File: config.mk
export PLATFORM = ihp-sg13g2
export DESIGN_NAME = dm_load_unit
export DESIGN_NICKNAME = d
export VERILOG_FILES = /design/src/rtl/dm_load_unit.sv
export SDC_FILE = /design/constraint.sdc
export NUM_CORES = 1
export LEC_CHECK = 0
export BUFFER_PORTS_ARGS = -buffer_cell sg13g2_buf_2
export CORE_MARGIN = 35
export CORE_UTILIZATION = 44
export CTS_CLUSTER_SIZE = 5
export DETAILED_ROUTE_END_ITERATION = 6
export GPL_TIMING_DRIVEN = 0
export PLACE_DENSITY_LB_ADDON = 0.15
export SYNTH_ARGS = -nofsm -noshare
export SYNTH_HDL_FRONTEND = slang
export SYNTH_SLANG_ARGS = --single-unit
export TNS_END_PERCENT = 1
File: constraint.sdc
create_clock -name clk -period 1.2 [get_ports clk]
set_clock_uncertainty 0.2 [all_clocks]
set_input_delay 0.18 -clock clk [delete_from_list [all_inputs] [get_ports clk]]
set_output_delay 0.18 -clock clk [all_outputs]
set_load 0.05 [all_outputs]
File: src/rtl/dm_load_unit.sv
// Load unit for the data memory: one block-RAM read per request, lane select and
// sign/zero extension, AdEL flagging of misaligned or illegal loads.
module dm_load_unit #(
  parameter int unsigned ADDR_W       = 11,
  parameter int unsigned READ_LATENCY = 1
) (
  input  logic              clk,
  input  logic              rst,
  input  logic              req_valid,
  output logic              req_ready,
  input  logic [31:0]       req_addr,
  input  logic [2:0]        req_type,
  output logic              mem_en,
  output logic [ADDR_W-1:0] mem_addr,
  input  logic [31:0]       mem_rdata,
  output logic              rsp_valid,
  input  logic              rsp_ready,
  output logic [31:0]       rsp_data,
  output logic              rsp_err,
  output logic              busy
);

  localparam int unsigned CNT_W = 2;
  localparam logic [2:0] LT_LW  = 3'b000;
  localparam logic [2:0] LT_LH  = 3'b001;
  localparam logic [2:0] LT_LHU = 3'b010;
  localparam logic [2:0] LT_LB  = 3'b011;
  localparam logic [2:0] LT_LBU = 3'b100;

  typedef enum logic [1:0] {S_IDLE, S_READ, S_WAIT, S_RESP} state_e;

  state_e              state_q, state_d;
  logic [CNT_W-1:0]    cnt_q, cnt_d;
  logic [1:0]          off_q, off_d;
  logic [2:0]          typ_q, typ_d;
  logic                mem_en_q, mem_en_d;
  logic [ADDR_W-1:0]   mem_addr_q, mem_addr_d;
  logic                rsp_valid_q, rsp_valid_d;
  logic [31:0]         rsp_data_q, rsp_data_d;
  logic                rsp_err_q, rsp_err_d;
  logic                busy_q, busy_d;
  logic                req_ready_q, req_ready_d;
  logic                req_illegal;

  // Byte address bits above the word index do not reach the RAM.
  logic unused_addr_hi;
  assign unused_addr_hi = ^req_addr[31:ADDR_W+2];

  // Little-endian lane select followed by sign or zero extension.
  function automatic logic [31:0] extend(input logic [31:0] w, input logic [1:0] off,
                                         input logic [2:0] t);
    logic [7:0]  b;
    logic [15:0] h;
    b = w[{off, 3'b000} +: 8];
    h = off[1] ? w[31:16] : w[15:0];
    case (t)
      LT_LW:   extend = w;
      LT_LH:   extend = {{16{h[15]}}, h};
      LT_LHU:  extend = {16'h0000, h};
      LT_LB:   extend = {{24{b[7]}}, b};
      LT_LBU:  extend = {24'h000000, b};
      default: extend = 32'h0000_0000;
    endcase
  endfunction

  assign req_illegal = (req_type > LT_LBU)
                    || ((req_type == LT_LW) && (req_addr[1:0] != 2'b00))
                    || (((req_type == LT_LH) || (req_type == LT_LHU)) && req_addr[0]);

  always_comb begin
    state_d     = state_q;
    cnt_d       = cnt_q;
    off_d       = off_q;
    typ_d       = typ_q;
    mem_en_d    = mem_en_q;
    mem_addr_d  = mem_addr_q;
    rsp_valid_d = rsp_valid_q;
    rsp_data_d  = rsp_data_q;
    rsp_err_d   = rsp_err_q;
    case (state_q)
      S_IDLE: begin
        if (req_valid) begin
          off_d = req_addr[1:0];
          typ_d = req_type;
          if (req_illegal) begin
            state_d     = S_RESP;
            rsp_valid_d = 1'b1;
            rsp_err_d   = 1'b1;
            rsp_data_d  = 32'h0000_0000;
          end else begin
            state_d    = S_READ;
            mem_en_d   = 1'b1;
            mem_addr_d = req_addr[ADDR_W+1:2];
            rsp_err_d  = 1'b0;
          end
        end
      end
      S_READ: begin
        mem_en_d = 1'b0;
        cnt_d    = '0;
        state_d  = S_WAIT;
      end
      S_WAIT: begin
        // Last wait edge: douta is valid this cycle.
        if (cnt_q == CNT_W'(READ_LATENCY - 1)) begin
          rsp_data_d  = extend(mem_rdata, off_q, typ_q);
          rsp_valid_d = 1'b1;
          cnt_d       = '0;
          state_d     = S_RESP;
        end else begin
          cnt_d = cnt_q + CNT_W'(1);
        end
      end
      S_RESP: begin
        if (rsp_ready) begin
          rsp_valid_d = 1'b0;
          state_d     = S_IDLE;
        end
      end
      default: state_d = S_IDLE;
    endcase
    busy_d      = (state_d != S_IDLE);
    req_ready_d = (state_d == S_IDLE);
  end

  always_ff @(posedge clk or negedge rst) begin
    if (!rst) begin
      state_q     <= S_IDLE;
      cnt_q       <= '0;
      off_q       <= 2'b00;
      typ_q       <= 3'b000;
      mem_en_q    <= 1'b0;
      mem_addr_q  <= '0;
      rsp_valid_q <= 1'b0;
      rsp_data_q  <= 32'h0000_0000;
      rsp_err_q   <= 1'b0;
      busy_q      <= 1'b0;
      req_ready_q <= 1'b1;
    end else begin
      state_q     <= state_d;
      cnt_q       <= cnt_d;
      off_q       <= off_d;
      typ_q       <= typ_d;
      mem_en_q    <= mem_en_d;
      mem_addr_q  <= mem_addr_d;
      rsp_valid_q <= rsp_valid_d;
      rsp_data_q  <= rsp_data_d;
      rsp_err_q   <= rsp_err_d;
      busy_q      <= busy_d;
      req_ready_q <= req_ready_d;
    end
  end

  assign req_ready = req_ready_q;
  assign mem_en    = mem_en_q;
  assign mem_addr  = mem_addr_q;
  assign rsp_valid = rsp_valid_q;
  assign rsp_data  = rsp_data_q;
  assign rsp_err   = rsp_err_q;
  assign busy      = busy_q;

endmodule

**After elaboration in Yosys (flattened, before gate mapping)**

Cells that the tools add are included.

- Flip-flop bits (word level): 57
- Bits of input ports: 71
- Output and inout port bits: 48
- Word-level logic and storage cells: 72

- Add/subtract/negate cells: 1
- Order comparisons: 1
- Equal/unequal tests: 14
- Shifts and indexed selects: 1
- Muxes and demuxes: 22
- Bitwise gates (word level): 1
- Reductions and logical operators: 21

Operators with widths:

| kind | number |
|---|---|
| 32-bit case mux with 5 select lines | 1 |
| 32-bit two-way mux | 3 |
| 32-bit case mux with 2 select lines | 1 |
| 32-bit by 6-bit variable part select with 8-bit output | 1 |
| 16-bit two-way mux | 1 |
| 2-bit two-way mux | 5 |
| 2-bit != test (second input constant) | 5 |
| 2-bit nonzero test | 5 |
| 3-bit by 2-bit == test with 1-bit output (second input constant) | 3 |
| 2-bit case mux with 4 select lines | 1 |
| 1-bit two-way mux | 7 |
| 3-bit by 1-bit == test with 1-bit output (second input constant) | 2 |
| 2-bit logical NOT | 3 |
| 3-bit logical NOT | 2 |
| 3-bit AND reduction | 2 |
| 5-bit AND reduction | 1 |
| 2-bit == test (second input constant) | 2 |
| 2-bit case mux with 2 select lines | 1 |
| 4-bit AND reduction | 1 |
| 3-bit == test (second input constant) | 1 |
| 3-bit > comparator (second input constant) | 1 |
| 1-bit logical OR | 3 |
| 1-bit case mux with 3 select lines | 1 |
| 3-bit nonzero test | 1 |
| 6 further kinds | 7 |

**Longest topological paths before layout**

Gate-level depths: netlist of the first run.

- Depth after elaboration: 8
- Gate-level depth with buffers: 9
- Depth with buffers taken out: 5

**Least setup slack after synthesis of the first run**

OpenSTA, ideal clock, no wires.

- Path kind: register to register
- From: register state_q[1]
- To: register rsp_data_q[22], in the netlist rsp_data[22]
- Arrival: 0.974 ns
- Path slack: -0.101 ns
- Stages on the path, launching flop included: 9
- Buffers on the path: 3
- Cells stage by stage: dfrbpq_1 -> nor2b_2 -> and3_2 -> buf_8 -> and3_1 -> buf_8 -> buf_16 -> a21oi_2 -> o21ai_1

- Longest elaborated chain between the ends: 3

RTL lines:

| what | line | text |
|---|---|---|
| start, declared | 32 | `state_e state_q, state_d;` |
| start signal, assigned | 140 | `state_q <= state_d;` |
| 2-bit == test or 2-bit logical NOT (tied branches) | 80 | `case (state_q)` |
| 2-bit != test (no source line) or 2-bit nonzero test (tied branches) | -- |  |
| 4-bit AND reduction (no source line) | -- |  |
| end signal, assigned | 147 | `rsp_data_q <= rsp_data_d;` |
| end, declared | 39 | `logic [31:0] rsp_data_q, rsp_data_d;` |

Parallel ways exist; a longest one is shown, timed or not.
A chain may end at the register's enable or synchronous reset.

**Worst setup path after layout of the first run**

- From: register state_q[1]
- To: register rsp_data_q[12], in the netlist rsp_data[12]

The elaborated chain is that of the path after synthesis.

==> results of run 1 <==
kinds of logic (layout without fill, tap and decap cells):
group | Yosys count | after routing | share of synthesized area [%]
AND/OR/NAND/NOR | 92 | 92 | 15.0
flip-flops | 57 | 57 | 49.0
AO/OA/AOI/OAI | 105 | 105 | 19.2
multiplexers | 19 | 19 | 6.75
buffers and inverters | 60 | 281 | 10.1
layout make-up:
type	instances	area share, %
Timing Repair Buffer	192	26.9
Multi-Input combinational cell	216	27.7
Buffer	21	4.20
Clock inverter	7	0.450
Clock buffer	24	5.23
Inverter	37	2.40
Sequential cell	57	33.1
state kept, by name, indices dropped and copies added, names as in the netlist:
register / count
rsp_data: 32
req_ready: 1
mem_en: 1
rsp_valid: 1
state_q: 2
off_q: 2
rsp_err: 1
cnt_q: 2
busy: 1
typ_q: 3
mem_addr: 11
metrics by stage:
| stage | power, mW | cells | util (%) | hold WS (ps) |
|---|---|---|---|---|
| final | 10.5 | 554 | 67.9 | 18.1 |
| after global routing | 11.0 | 554 | 67.9 | 0.780 |
| after CTS | 10.4 | 549 | 67.2 | 7.93 |
| after detailed placement | 8.17 | 461 | 54.6 | 80.6 |
| after global placement | 7.95 | 432 | 52.9 | 78.6 |
| after floorplan | 6.90 | 333 | - | 77.0 |
metal layers:
metal   vias to the layer above  wire length (µm)  track usage [%]
Metal5                        -                 0                0
Metal3                       76              6910             9.83
Metal1                     1610                 -                -
Metal4                        0               454           0.0905
Metal2                     1406              8540             15.4
worst max-delay path, stage by stage, from the launching register on:
cell             delay [ps]
sg13g2_dfrbpq_2         200
sg13g2_nor2b_2          140
sg13g2_and3_2           170
sg13g2_buf_8             80
sg13g2_buf_16            60
sg13g2_nand4_1          120
sg13g2_buf_4            130
sg13g2_o21ai_1           70
sg13g2_a21o_1           100
power by group through the flow:
stage	clock, mW	sequential [mW]	combinational [mW]
global placement	0	3.96	3.99
global route	1.81	4.03	5.18
detailed placement	0	3.98	4.20
CTS	1.72	3.95	4.77
finish	1.70	3.97	4.84
floorplan	0	4.91	1.99
timing repair:
item                                    CTS  global route
hold buffers                             46             0
resized for setup                        54             9
pin swaps                                 7             8
setup buffers                            12             7
endpoints found under the setup margin   52            43
hold endpoints to repair                 46             0
cells in the final DEF, fill, tap and decap left out, types with 3 or more instances in the layout:
| cell type | count |
|---|---|
| sg13g2_a21o_1 | 9 |
| sg13g2_a21oi_1 | 18 |
| sg13g2_a21oi_2 | 14 |
| sg13g2_a221oi_1 | 8 |
| sg13g2_and2_1 | 3 |
| sg13g2_and3_1 | 4 |
| sg13g2_buf_1 | 37 |
| sg13g2_buf_16 | 4 |
| sg13g2_buf_2 | 109 |
| sg13g2_buf_4 | 9 |
| sg13g2_buf_8 | 32 |
| sg13g2_dfrbpq_1 | 54 |
| sg13g2_dfrbpq_2 | 3 |
| sg13g2_dlygate4sd3_1 | 46 |
| sg13g2_inv_1 | 43 |
| sg13g2_mux2_1 | 17 |
| sg13g2_nand2_1 | 11 |
| sg13g2_nand2_2 | 3 |
| sg13g2_nand2b_1 | 12 |
| sg13g2_nand3b_1 | 3 |
| sg13g2_nor2_1 | 11 |
| sg13g2_nor2_2 | 3 |
| sg13g2_nor2b_1 | 19 |
| sg13g2_nor3_1 | 10 |
| sg13g2_o21ai_1 | 56 |
| sg13g2_or2_1 | 3 |
worst max path at each step:
| stage | depth (start not counted) | to |
|---|---|---|
| after CTS | 9 | rsp_data[12] |
| after floorplan | 8 | rsp_data[22] |
| after global routing | 8 | rsp_data[12] |
| final | 8 | rsp_data[12] |
| after detailed placement | 10 | rsp_data[21] |
| after global placement | 7 | rsp_data[12] |
==> results by group, run 1 <==
Clocking
  – Htree depth: 4
  – Latest clock arrival within the worst-skew pair: 330 ps
  – TritonCTS clock tree: built
  – Worst-case clock buffer depth: 2
  – Clock tree root buffer cell: sg13g2_buf_4
  – Number of CTS-inserted buffers: 17
  – Sink count of the clock tree: 57
  – Register clock-pin slew on the reported worst setup and hold paths: 30 ps

Logic synthesis
  – Post-synth top flop: sg13g2_dfrbpq_1
  – Sequential cell area fraction in the yosys report: 49.0%
  – Most instantiated cells after synthesis: sg13g2_dfrbpq_1 (57), sg13g2_o21ai_1 (56), sg13g2_inv_1 (37), sg13g2_a21oi_1 (20), sg13g2_nor2b_1 (19)
  – Yosys warnings: 1
  – Netlist area before placement: 5700 µm²
  – Most frequent cell after synthesis: sg13g2_dfrbpq_1
  – Largest area contributor in the netlist: sg13g2_dfrbpq_1
  – Seq cells post-synth: 57
  – Post-synth net total: 404
  – Leading post-synthesis cells by cell area: sg13g2_dfrbpq_1 (49%), sg13g2_o21ai_1 (8.9%), sg13g2_mux2_1 (5.4%)
  – Average footprint of a synthesized cell: 17.1 µm²
  – Number of library cell types mapped by synthesis: 31
  – Synth top area share: 49.0%
  – Number of cells produced by synthesis: 333

Run status
  – Run status: finished with violations
  – Failing checks: fanout limit, setup timing

Place
  – Number of input and output port buffers inserted: 99
  – Detailed placer's ending HPWL: 11.9 mm
  – Worst setup slack before clock tree synthesis: -553 ps
  – Final GP Congestion: 0.523
  – Placement Cell Area: 6810 µm²

Die
  – DIE HEIGHT: 184 µm
  – Inserted tap cell count: 0
  – Floorplan core area: 12500 µm²
  – Die span in x: 184 µm
  – Total I/O pin count: 119
  – Cell row count: 29
  – Initial cell density of the core: 45.7%
  – Die Area: 33800 µm²

Timing
  – Worst relative slew slack: 90.6%
  – Pin slew with the least headroom to its limit: 235 ps
  – Max-fanout violation count: 1
  – Max Fclk: 0.721 GHz
  – RSZ-0062 raised after global routing: yes
  – Summed negative setup slack over all endpoints: -4640 ps
  – Pins Over Slew Limit: 0
  – Least setup slack across all paths after layout: -187 ps
  – Tmin final: 1390 ps
  – Period utilization: 116%
  – Number of failing hold endpoints at the final stage: 0
  – Count of endpoints failing setup in the final report: 40

Route
  – Number of detailed-route iterations in the first pass: 4
  – Routed wire per std cell: 28.7 µm
  – Antenna Nets Post-Route: 0
  – DRT iter0 DRCs: 149
  – Drt total wl: 15.9 mm
  – Number of design rule violations left after detail routing: 0
  – Total number of vias: 3092
  – Average vias per placed instance: 5.58

Cells and area
  – Final instance area: 8460 µm²
  – Layout Area Growth over Synthesis: 48.4%
  – NumNets Final: 613
  – Fill cell instance count of the final layout: 593
  – Proportion of layout cells with a drive suffix above 1: 32.9%
  – Sequential cell area: 2800 µm²
  – Diode insertion count for antenna repair: 0
  – Area of the multi-input gates: 2350 µm²

Pwr
  – Clock Power Share: 16.1%
  – Peak VDD IR: 15400 µV
  – Reported net switching power: 3.61 mW
  – Design internal power: 6.90 mW
  – Relative contribution of sequential cells to total power: 37.8%
  – Comb power frac: 46.1%
  – Leakage power: 332 nW
  – Sw Ratio: 34.3%
  – Power per Cell Area: 1240 nW/µm²

Global route
  – Wire length of the first global-routing pass: 23.2 mm
  – Number of global-route vias before repair: 3207
  – Maximum number of pins on one net before global-route repair: 17
  – Number of antenna violations at the first check in global routing: 0
  – Leftover overflow at the end of global routing: 0
  – Global-route usage over all layers: 6.19%

Critical path
  – R2r worst-path depth: 8
  – Critical path endpoint category: flop
  – Critical-path maximum fanout: 8
  – Type of origin of the critical path: flop
  – Beginning of the worst register-to-register path: state_q[1]
  – Req. time, crit path: 1220 ps
  – Minimum setup slack among reg-to-reg paths: -190 ps
  – Start-to-end type of the worst setup path: reg -> reg
  – End of the worst register-to-register path: rsp_data[12]
  – Timing startpoint of the critical path: state_q[1]
  – Critical path arrival: 1400 ps

Flow run
  – Max capacitance violation total: 0

Min path
  – Type of the worst min-delay path: in -> async
Power figures use the tool's default switching activity.
==> inputs of run 2 (changes only) <==
--- a/config.mk
+++ b/config.mk
@@ -10,7 +10,6 @@
 export CORE_UTILIZATION = 44
 export CTS_CLUSTER_SIZE = 5
 export DETAILED_ROUTE_END_ITERATION = 6
-export GPL_TIMING_DRIVEN = 0
 export PLACE_DENSITY_LB_ADDON = 0.15
 export SYNTH_ARGS = -nofsm -noshare
 export SYNTH_HDL_FRONTEND = slang
==> run 2 against run 1 <==
  * The flow still finishes with violations (fanout limit, setup timing)
  * Clock power about the same
  * Register-to-register slack improved by 160 ps
  * Fmax increased by 13%
  * Total power decreased by 3.8%
  * Global-route usage decreased by 0.24 points
  * Wire length decreased by 5.3%
  * Critical endpoint is now rsp_data[2]
  * Highest routed layer is now Metal5
==> results by group, run 2 (synthesized netlist as in run 1, its figures left out) <==
Critical path
  – Longest individual stage delay on the worst path: 210 ps
  – Cell Chain, Critical Path: buf_8 -> nor2_1 -> or3_1 -> a21oi_2 -> a221oi_1 -> o21ai_1
  – Slowest cell on the critical path: sg13g2_a221oi_1
  – Type of origin of the critical path: flop
  – Start-to-end type of the worst setup path: reg -> reg
  – Critical path arrival: 1230 ps
  – Critical path endpoint category: flop
  – Critical-path maximum fanout: 8
  – Req. time, crit path: 1200 ps

Clocking
  – Number of CTS-inserted buffers: 17
  – Sink count of the clock tree: 57
  – Latest clock arrival within the worst-skew pair: 330 ps
  – Worst-case clock buffer depth: 2
  – Register clock-pin slew on the reported worst setup and hold paths: 30 ps
  – Htree depth: 4
  – TritonCTS clock tree: built
  – Clock tree root buffer cell: sg13g2_buf_4

Die
  – DIE HEIGHT: 184 µm
  – Total I/O pin count: 119
  – Cell row count: 29
  – Initial cell density of the core: 45.7%
  – Die Area: 33800 µm²
  – Inserted tap cell count: 0
  – Die span in x: 184 µm
  – Floorplan core area: 12500 µm²

Place
  – Final GP Congestion: 0.524
  – Number of input and output port buffers inserted: 99
  – Number of instances in the placed design: 487
  – Worst setup slack before clock tree synthesis: -160 ps
  – Detailed placer's ending HPWL: 11.8 mm
  – Placement Cell Area: 7010 µm²

Global route
  – Global-route usage over all layers: 5.96%
  – Wire length of the first global-routing pass: 22.5 mm
  – Maximum number of pins on one net before global-route repair: 17
  – Number of global-route vias before repair: 3204
  – Number of antenna violations at the first check in global routing: 0
  – Leftover overflow at the end of global routing: 0

Cells and area
  – Layout Area Growth over Synthesis: 46.8%
  – Final instance area: 8370 µm²
  – Proportion of layout cells with a drive suffix above 1: 33.6%
  – Most common cell after layout, fill and taps aside: sg13g2_buf_2
  – Max FFs per register: 32
  – Diode insertion count for antenna repair: 0
  – NumNets Final: 627
  – Most frequent cells in the layout: sg13g2_buf_2 (121), sg13g2_o21ai_1 (56), sg13g2_dfrbpq_1 (50)
  – Final Non-Filler Cells: 568
  – Post-layout util: 67.1%

Pwr
  – Relative contribution of sequential cells to total power: 39.4%
  – Leakage power: 330 nW
  – Clock Power Share: 16.8%
  – Overall power: 10.1 mW
  – Peak VDD IR: 12900 µV
  – Sw Ratio: 34.3%
  – Power per Cell Area: 1210 nW/µm²
  – Design internal power: 6.63 mW
  – Comb power frac: 43.8%
  – Reported net switching power: 3.47 mW

Timing
  – Pins Over Slew Limit: 0
  – Tmin final: 1230 ps
  – Worst relative slew slack: 92.5%
  – Final-layout worst hold slack: 24.6 ps
  – Count of endpoints failing setup in the final report: 11
  – Summed negative setup slack over all endpoints: -112 ps
  – Max-fanout violation count: 1
  – Number of failing hold endpoints at the final stage: 0
  – Max Fclk: 0.816 GHz
  – Period utilization: 102%
  – RSZ-0062 raised after global routing: yes
  – Least setup slack across all paths after layout: -26.1 ps
  – Pin slew with the least headroom to its limit: 189 ps

Route
  – Routed wire per std cell: 26.5 µm
  – Number of design rule violations left after detail routing: 0
  – Number of detailed-route iterations in the first pass: 5
  – Antenna Nets Post-Route: 0
  – Drt total wl: 15.1 mm
  – Total number of vias: 3120
  – Average vias per placed instance: 5.49
  – DRT iter0 DRCs: 109

Min path
  – Type of the worst min-delay path: in -> reg

Flow run
  – Max capacitance violation total: 0

Run status
  – Failing checks: fanout limit, setup timing
  – Run status: finished with violations
run 2: routing by layer:
| layer | routed length (µm) | vias to the layer above | global-route usage, % | share of wire (%) |
|---|---|---|---|---|
| Metal2 | 8150 | 1372 | 15.3 | 54 |
| Metal4 | 518 | 6 | 0 | 3.4 |
| Metal3 | 6390 | 105 | 9.16 | 42 |
| Metal5 | 8 | - | 0 | 0.053 |
| Metal1 | - | 1637 | - | - |
run 2: worst paths after layout:
kind                         startpoint     endpoint  slack, ps  cells after the start
max in group asynchronous           rst  mem_addr[4]        300                      4
setup reg to reg               typ_q[1]  rsp_data[2]        -30                      6
hold reg to reg               rsp_valid    rsp_valid         90                      2
setup / recovery               typ_q[1]  rsp_data[2]        -30                      6
min in group asynchronous           rst  mem_addr[3]        280                      2
hold / removal             mem_rdata[8]  rsp_data[8]         20                      5
run 2: power groups by stage:
stage               combinational [mW]  clock, mW  sequential, mW
detailed placement                4.19          0            3.99
finish                            4.42       1.70            3.98
global route                      4.80       1.81            4.04
CTS                               4.42       1.72            3.98
global placement                  4.11          0            3.96
floorplan                         1.99          0            4.91
run 2: what timing repair did:
action / 4_1_cts / 5_1_grt
hold buffers: 44 / 0
pin swaps: 6 / 4
setup endpoints to repair: 32 / 40
gates resized for setup: 18 / 8
setup buffers: 4 / 2
hold endpoints to repair: 49 / 0
run 2: area by class of cell:
type,instances,area (µm²)
clock buffers,24,443
multi-input cells,216,2340
inverters,37,201
clock inverters,7,38.1
fillers,603,4100
repair buffers,227,2540
flip-flops and latches,57,2810
run 2: worst max-delay path, delay by kind of cell (launching register included):
kind / cells / cell delay [ps]
compound gates: 3 / 410
simple gates: 2 / 220
flops: 1 / 190
buf+inv: 1 / 80
==> inputs of run 3 (changes only) <==
--- a/config.mk
+++ b/config.mk
@@ -5,12 +5,15 @@
 export SDC_FILE = /design/constraint.sdc
 export NUM_CORES = 1
 export LEC_CHECK = 0
+export ABC_AREA = 1
 export BUFFER_PORTS_ARGS = -buffer_cell sg13g2_buf_2
 export CORE_MARGIN = 35
 export CORE_UTILIZATION = 44
 export CTS_CLUSTER_SIZE = 5
 export DETAILED_ROUTE_END_ITERATION = 6
+export HOLD_SLACK_MARGIN = 0.12
 export PLACE_DENSITY_LB_ADDON = 0.15
+export REMOVE_ABC_BUFFERS = 1
 export SYNTH_ARGS = -nofsm -noshare
 export SYNTH_HDL_FRONTEND = slang
 export SYNTH_SLANG_ARGS = --single-unit
==> run 3 against run 2 <==
  * The run still ends with fanout limit, setup timing unresolved
  * Fmax decreased by 2.9%
  * Sequential cell count did not move
  * Count of clock-buffer cells in the layout down 7
  * Register-to-register slack worse by 40 ps
  * Total power increased by 6.6%
  * Clock power down 6%
  * Sequential share of layout area decreased by 3.2 points
  * Non-clock buffer count increased by 39
  * Cell count up 10%
  * Core utilization rose by 8.0 points
  * Synthesized area fell by 2.2%
==> results by group, run 3 <==
Route
  – Antenna Nets Post-Route: 0
  – Routed wire per std cell: 26.1 µm
  – Drt total wl: 16.3 mm
  – Metal4 routed wirelength: 354 µm
  – Average vias per placed instance: 5.17
  – Total number of vias: 3231
  – Number of detailed-route iterations in the first pass: 4
  – Number of design rule violations left after detail routing: 0
  – Wl on Metal2: 9.66 mm
  – DRT iter0 DRCs: 131
  – Routed length on Metal3: 6.29 mm

Global route
  – Wire length of the first global-routing pass: 24.5 mm
  – Global-route usage over all layers: 6.51%
  – Leftover overflow at the end of global routing: 0
  – Number of antenna violations at the first check in global routing: 0
  – Metal4 GRT Util: 0%
  – Maximum number of pins on one net before global-route repair: 17
  – Number of global-route vias before repair: 3428
  – Metal3 demand-to-capacity share in global routing: 9.36%
  – GR Util Metal2: 17.5%
  – Global route hottest layer: Metal2

Clocking
  – Latest clock arrival within the worst-skew pair: 330 ps
  – Clock tree root buffer cell: sg13g2_buf_4
  – Number of CTS-inserted buffers: 17
  – Sink count of the clock tree: 57
  – Worst-case clock buffer depth: 2
  – TritonCTS clock tree: built
  – Htree depth: 4
  – Register clock-pin slew on the reported worst setup and hold paths: 30 ps

Logic synthesis
  – Seq cells post-synth: 57
  – Leading post-synthesis cells by cell area: sg13g2_dfrbpq_1 (50%), sg13g2_nand2_1 (11%), sg13g2_nand2_2 (10%)
  – Combinational family with the most area after synthesis: simple AND/OR/NAND/NOR gates
  – Compound-Gate Fraction of Synth Area: 6.31%
  – Most frequent cell after synthesis: sg13g2_nand2_1
  – Average footprint of a synthesized cell: 15.9 µm²
  – Xor/xnor share of the synthesized area: 0%
  – Sequential cell area fraction in the yosys report: 50.1%
  – Simple-gate share of the synthesized area: 32.2%
  – Number of cells produced by synthesis: 350
  – Most instantiated cells after synthesis: sg13g2_nand2_1 (88), sg13g2_dfrbpq_1 (57), sg13g2_nand2_2 (53), sg13g2_nand3_1 (24), sg13g2_inv_1 (20)
  – Largest area contributor in the netlist: sg13g2_dfrbpq_1
  – Netlist area before placement: 5580 µm²
  – Number of library cell types mapped by synthesis: 25
  – Synth top area share: 50.1%
  – Fraction of synthesized area in multiplexers: 5.86%
  – Yosys warnings: 1
  – Post-synth top flop: sg13g2_dfrbpq_1

Cells and area
  – Layout Area Growth over Synthesis: 65.7%
  – NumNets Final: 691
  – Diode insertion count for antenna repair: 0
  – Final instance area: 9240 µm²
  – Most common cell after layout, fill and taps aside: sg13g2_buf_2
  – Most frequent cells in the layout: sg13g2_buf_2 (107), sg13g2_dlygate4sd3_1 (86), sg13g2_nand2_2 (75)
  – Max FFs per register: 32
  – Proportion of layout cells with a drive suffix above 1: 40.6%

Pwr
  – Leakage power: 289 nW
  – Peak VDD IR: 32700 µV
  – Power per Cell Area: 1170 nW/µm²

Critical path
  – Longest individual stage delay on the worst path: 210 ps
  – Slowest cell on the critical path: sg13g2_dfrbpq_2
  – CP Buf/Inv Count: 2
  – Critical path endpoint category: flop
  – Start-to-end type of the worst setup path: reg -> reg
  – Type of origin of the critical path: flop
  – Cell Chain, Critical Path: nand2_2 -> inv_2 -> a21oi_2 -> nand2_2 -> o21ai_1 -> or2_2 -> buf_8 -> nand3_1 -> nand2_1 -> nand2_2
  – Most Frequent Cell on Critical Path: sg13g2_nand2_2
  – Critical path arrival: 1280 ps
  – Cell type group with the largest total delay on the critical path: simple AND/OR/NAND/NOR gates
  – Critical-path maximum fanout: 6
  – Req. time, crit path: 1210 ps

Timing
  – Period utilization: 105%
  – Max Fclk: 0.792 GHz
  – Least setup slack across all paths after layout: -63.0 ps
  – Worst relative slew slack: 90.3%
  – Pin slew with the least headroom to its limit: 242 ps
  – Pins Over Slew Limit: 0
  – Count of endpoints failing setup in the final report: 33
  – Number of failing hold endpoints at the final stage: 0
  – Max-fanout violation count: 1
  – Summed negative setup slack over all endpoints: -1360 ps
  – RSZ-0062 raised after global routing: yes
  – Tmin final: 1260 ps

Place
  – Number of input and output port buffers inserted: 99
  – Placement Cell Area: 7060 µm²
  – Detailed placer's ending HPWL: 11.7 mm
  – Final GP Congestion: 0.525

Flow run
  – Max capacitance violation total: 0

Die
  – DIE HEIGHT: 183 µm
  – Total I/O pin count: 119
  – Cell row count: 29
  – Die Area: 33300 µm²
  – Inserted tap cell count: 0
  – Die span in x: 183 µm
  – Floorplan core area: 12300 µm²
  – Initial cell density of the core: 45.3%

Run status
  – Run status: finished with violations
  – Failing checks: fanout limit, setup timing

Min path
  – Type of the worst min-delay path: in -> reg
==> run 3: cell types whose count changed in the layout (fill, tap and decap cells not counted), moves of 14 or more <==
cell | before | now
sg13g2_nand2_2 | 3 | 75
sg13g2_nand2_1 | 11 | 66
sg13g2_o21ai_1 | 56 | 13
sg13g2_dlygate4sd3_1 | 44 | 86
sg13g2_inv_1 | 44 | 20
sg13g2_nand3_1 | 2 | 24
sg13g2_a21oi_1 | 19 | 4
sg13g2_buf_2 | 121 | 107
==> run 3: cell type report <==
class	instances	area, µm²
multi-input cells	256	2620
repair buffers	266	3250
clock inverters	7	38.1
inverters	22	136
clock buffers	17	392
fillers	538	3070
flip-flops and latches	57	2800
==> run 3: report_power, final <==
part	internal (mW)	switching (mW)
logic	2.40	2.95
registers	3.59	0.231
clock network	1.02	0.579
==> run 3: cell families (layout without fill, tap and decap cells) <==
| group | after synthesis | in the layout |
|---|---|---|
| simple gates | 201 | 201 |
| flops | 57 | 57 |
| compound gates | 37 | 37 |
| buf+inv | 37 | 312 |
| mux | 18 | 18 |
==> run 3: worst min-delay path, cell delays in order <==
cell	delay, ps
sg13g2_buf_2	60
sg13g2_inv_1	40
sg13g2_nor3_1	60
sg13g2_buf_1	110
sg13g2_nand2_1	50
sg13g2_o21ai_1	40
==> run 3: stage by stage <==
step / total power, mW / setup slack (ps) / hold WS, ps / std cells / util (%)
2_1_floorplan: 6.43 / -809 / 77.0 / 335 / -
3_3_place_gp: 8.16 / -128 / 78.4 / 508 / 57.4
3_5_place_dp: 8.24 / -137 / 78.5 / 508 / 57.4
4_1_cts: 10.6 / -34.6 / -54.5 / 617 / 73.8
5_1_grt: 11.3 / -134 / 45.3 / 625 / 75.1
6_report: 10.8 / -63.0 / 39.7 / 625 / 75.1
==> run 3: path summary, 6_finish.rpt <==
path                            cells after the start           end  slack [ps]        start
worst max-delay path                               10  rsp_data[23]         -60     off_q[1]
worst min-delay path                                6      off_q[0]          40    req_valid
worst max register to register                     10  rsp_data[23]         -60     off_q[1]
worst min register to register                      2   rsp_data[7]          90  rsp_data[7]
max in group asynchronous                           3  rsp_data[18]         190          rst
min in group asynchronous                           2      off_q[0]         300          rst
==> run 3: repair_timing <==
item / in CTS / in global routing
pin swaps: 6 / 4
resized for setup: 45 / 17
setup buffers: 2 / 4
setup endpoints to repair: 32 / 48
hold buffers: 83 / 4
endpoints found under the hold margin: 68 / 15
cloned: 0 / 0
==> run 3: routing by layer <==
metal,part of all wire [%],up-vias
Metal5,0,-
Metal1,-,1725
Metal3,39,60
Metal4,2.2,0
Metal2,59,1446
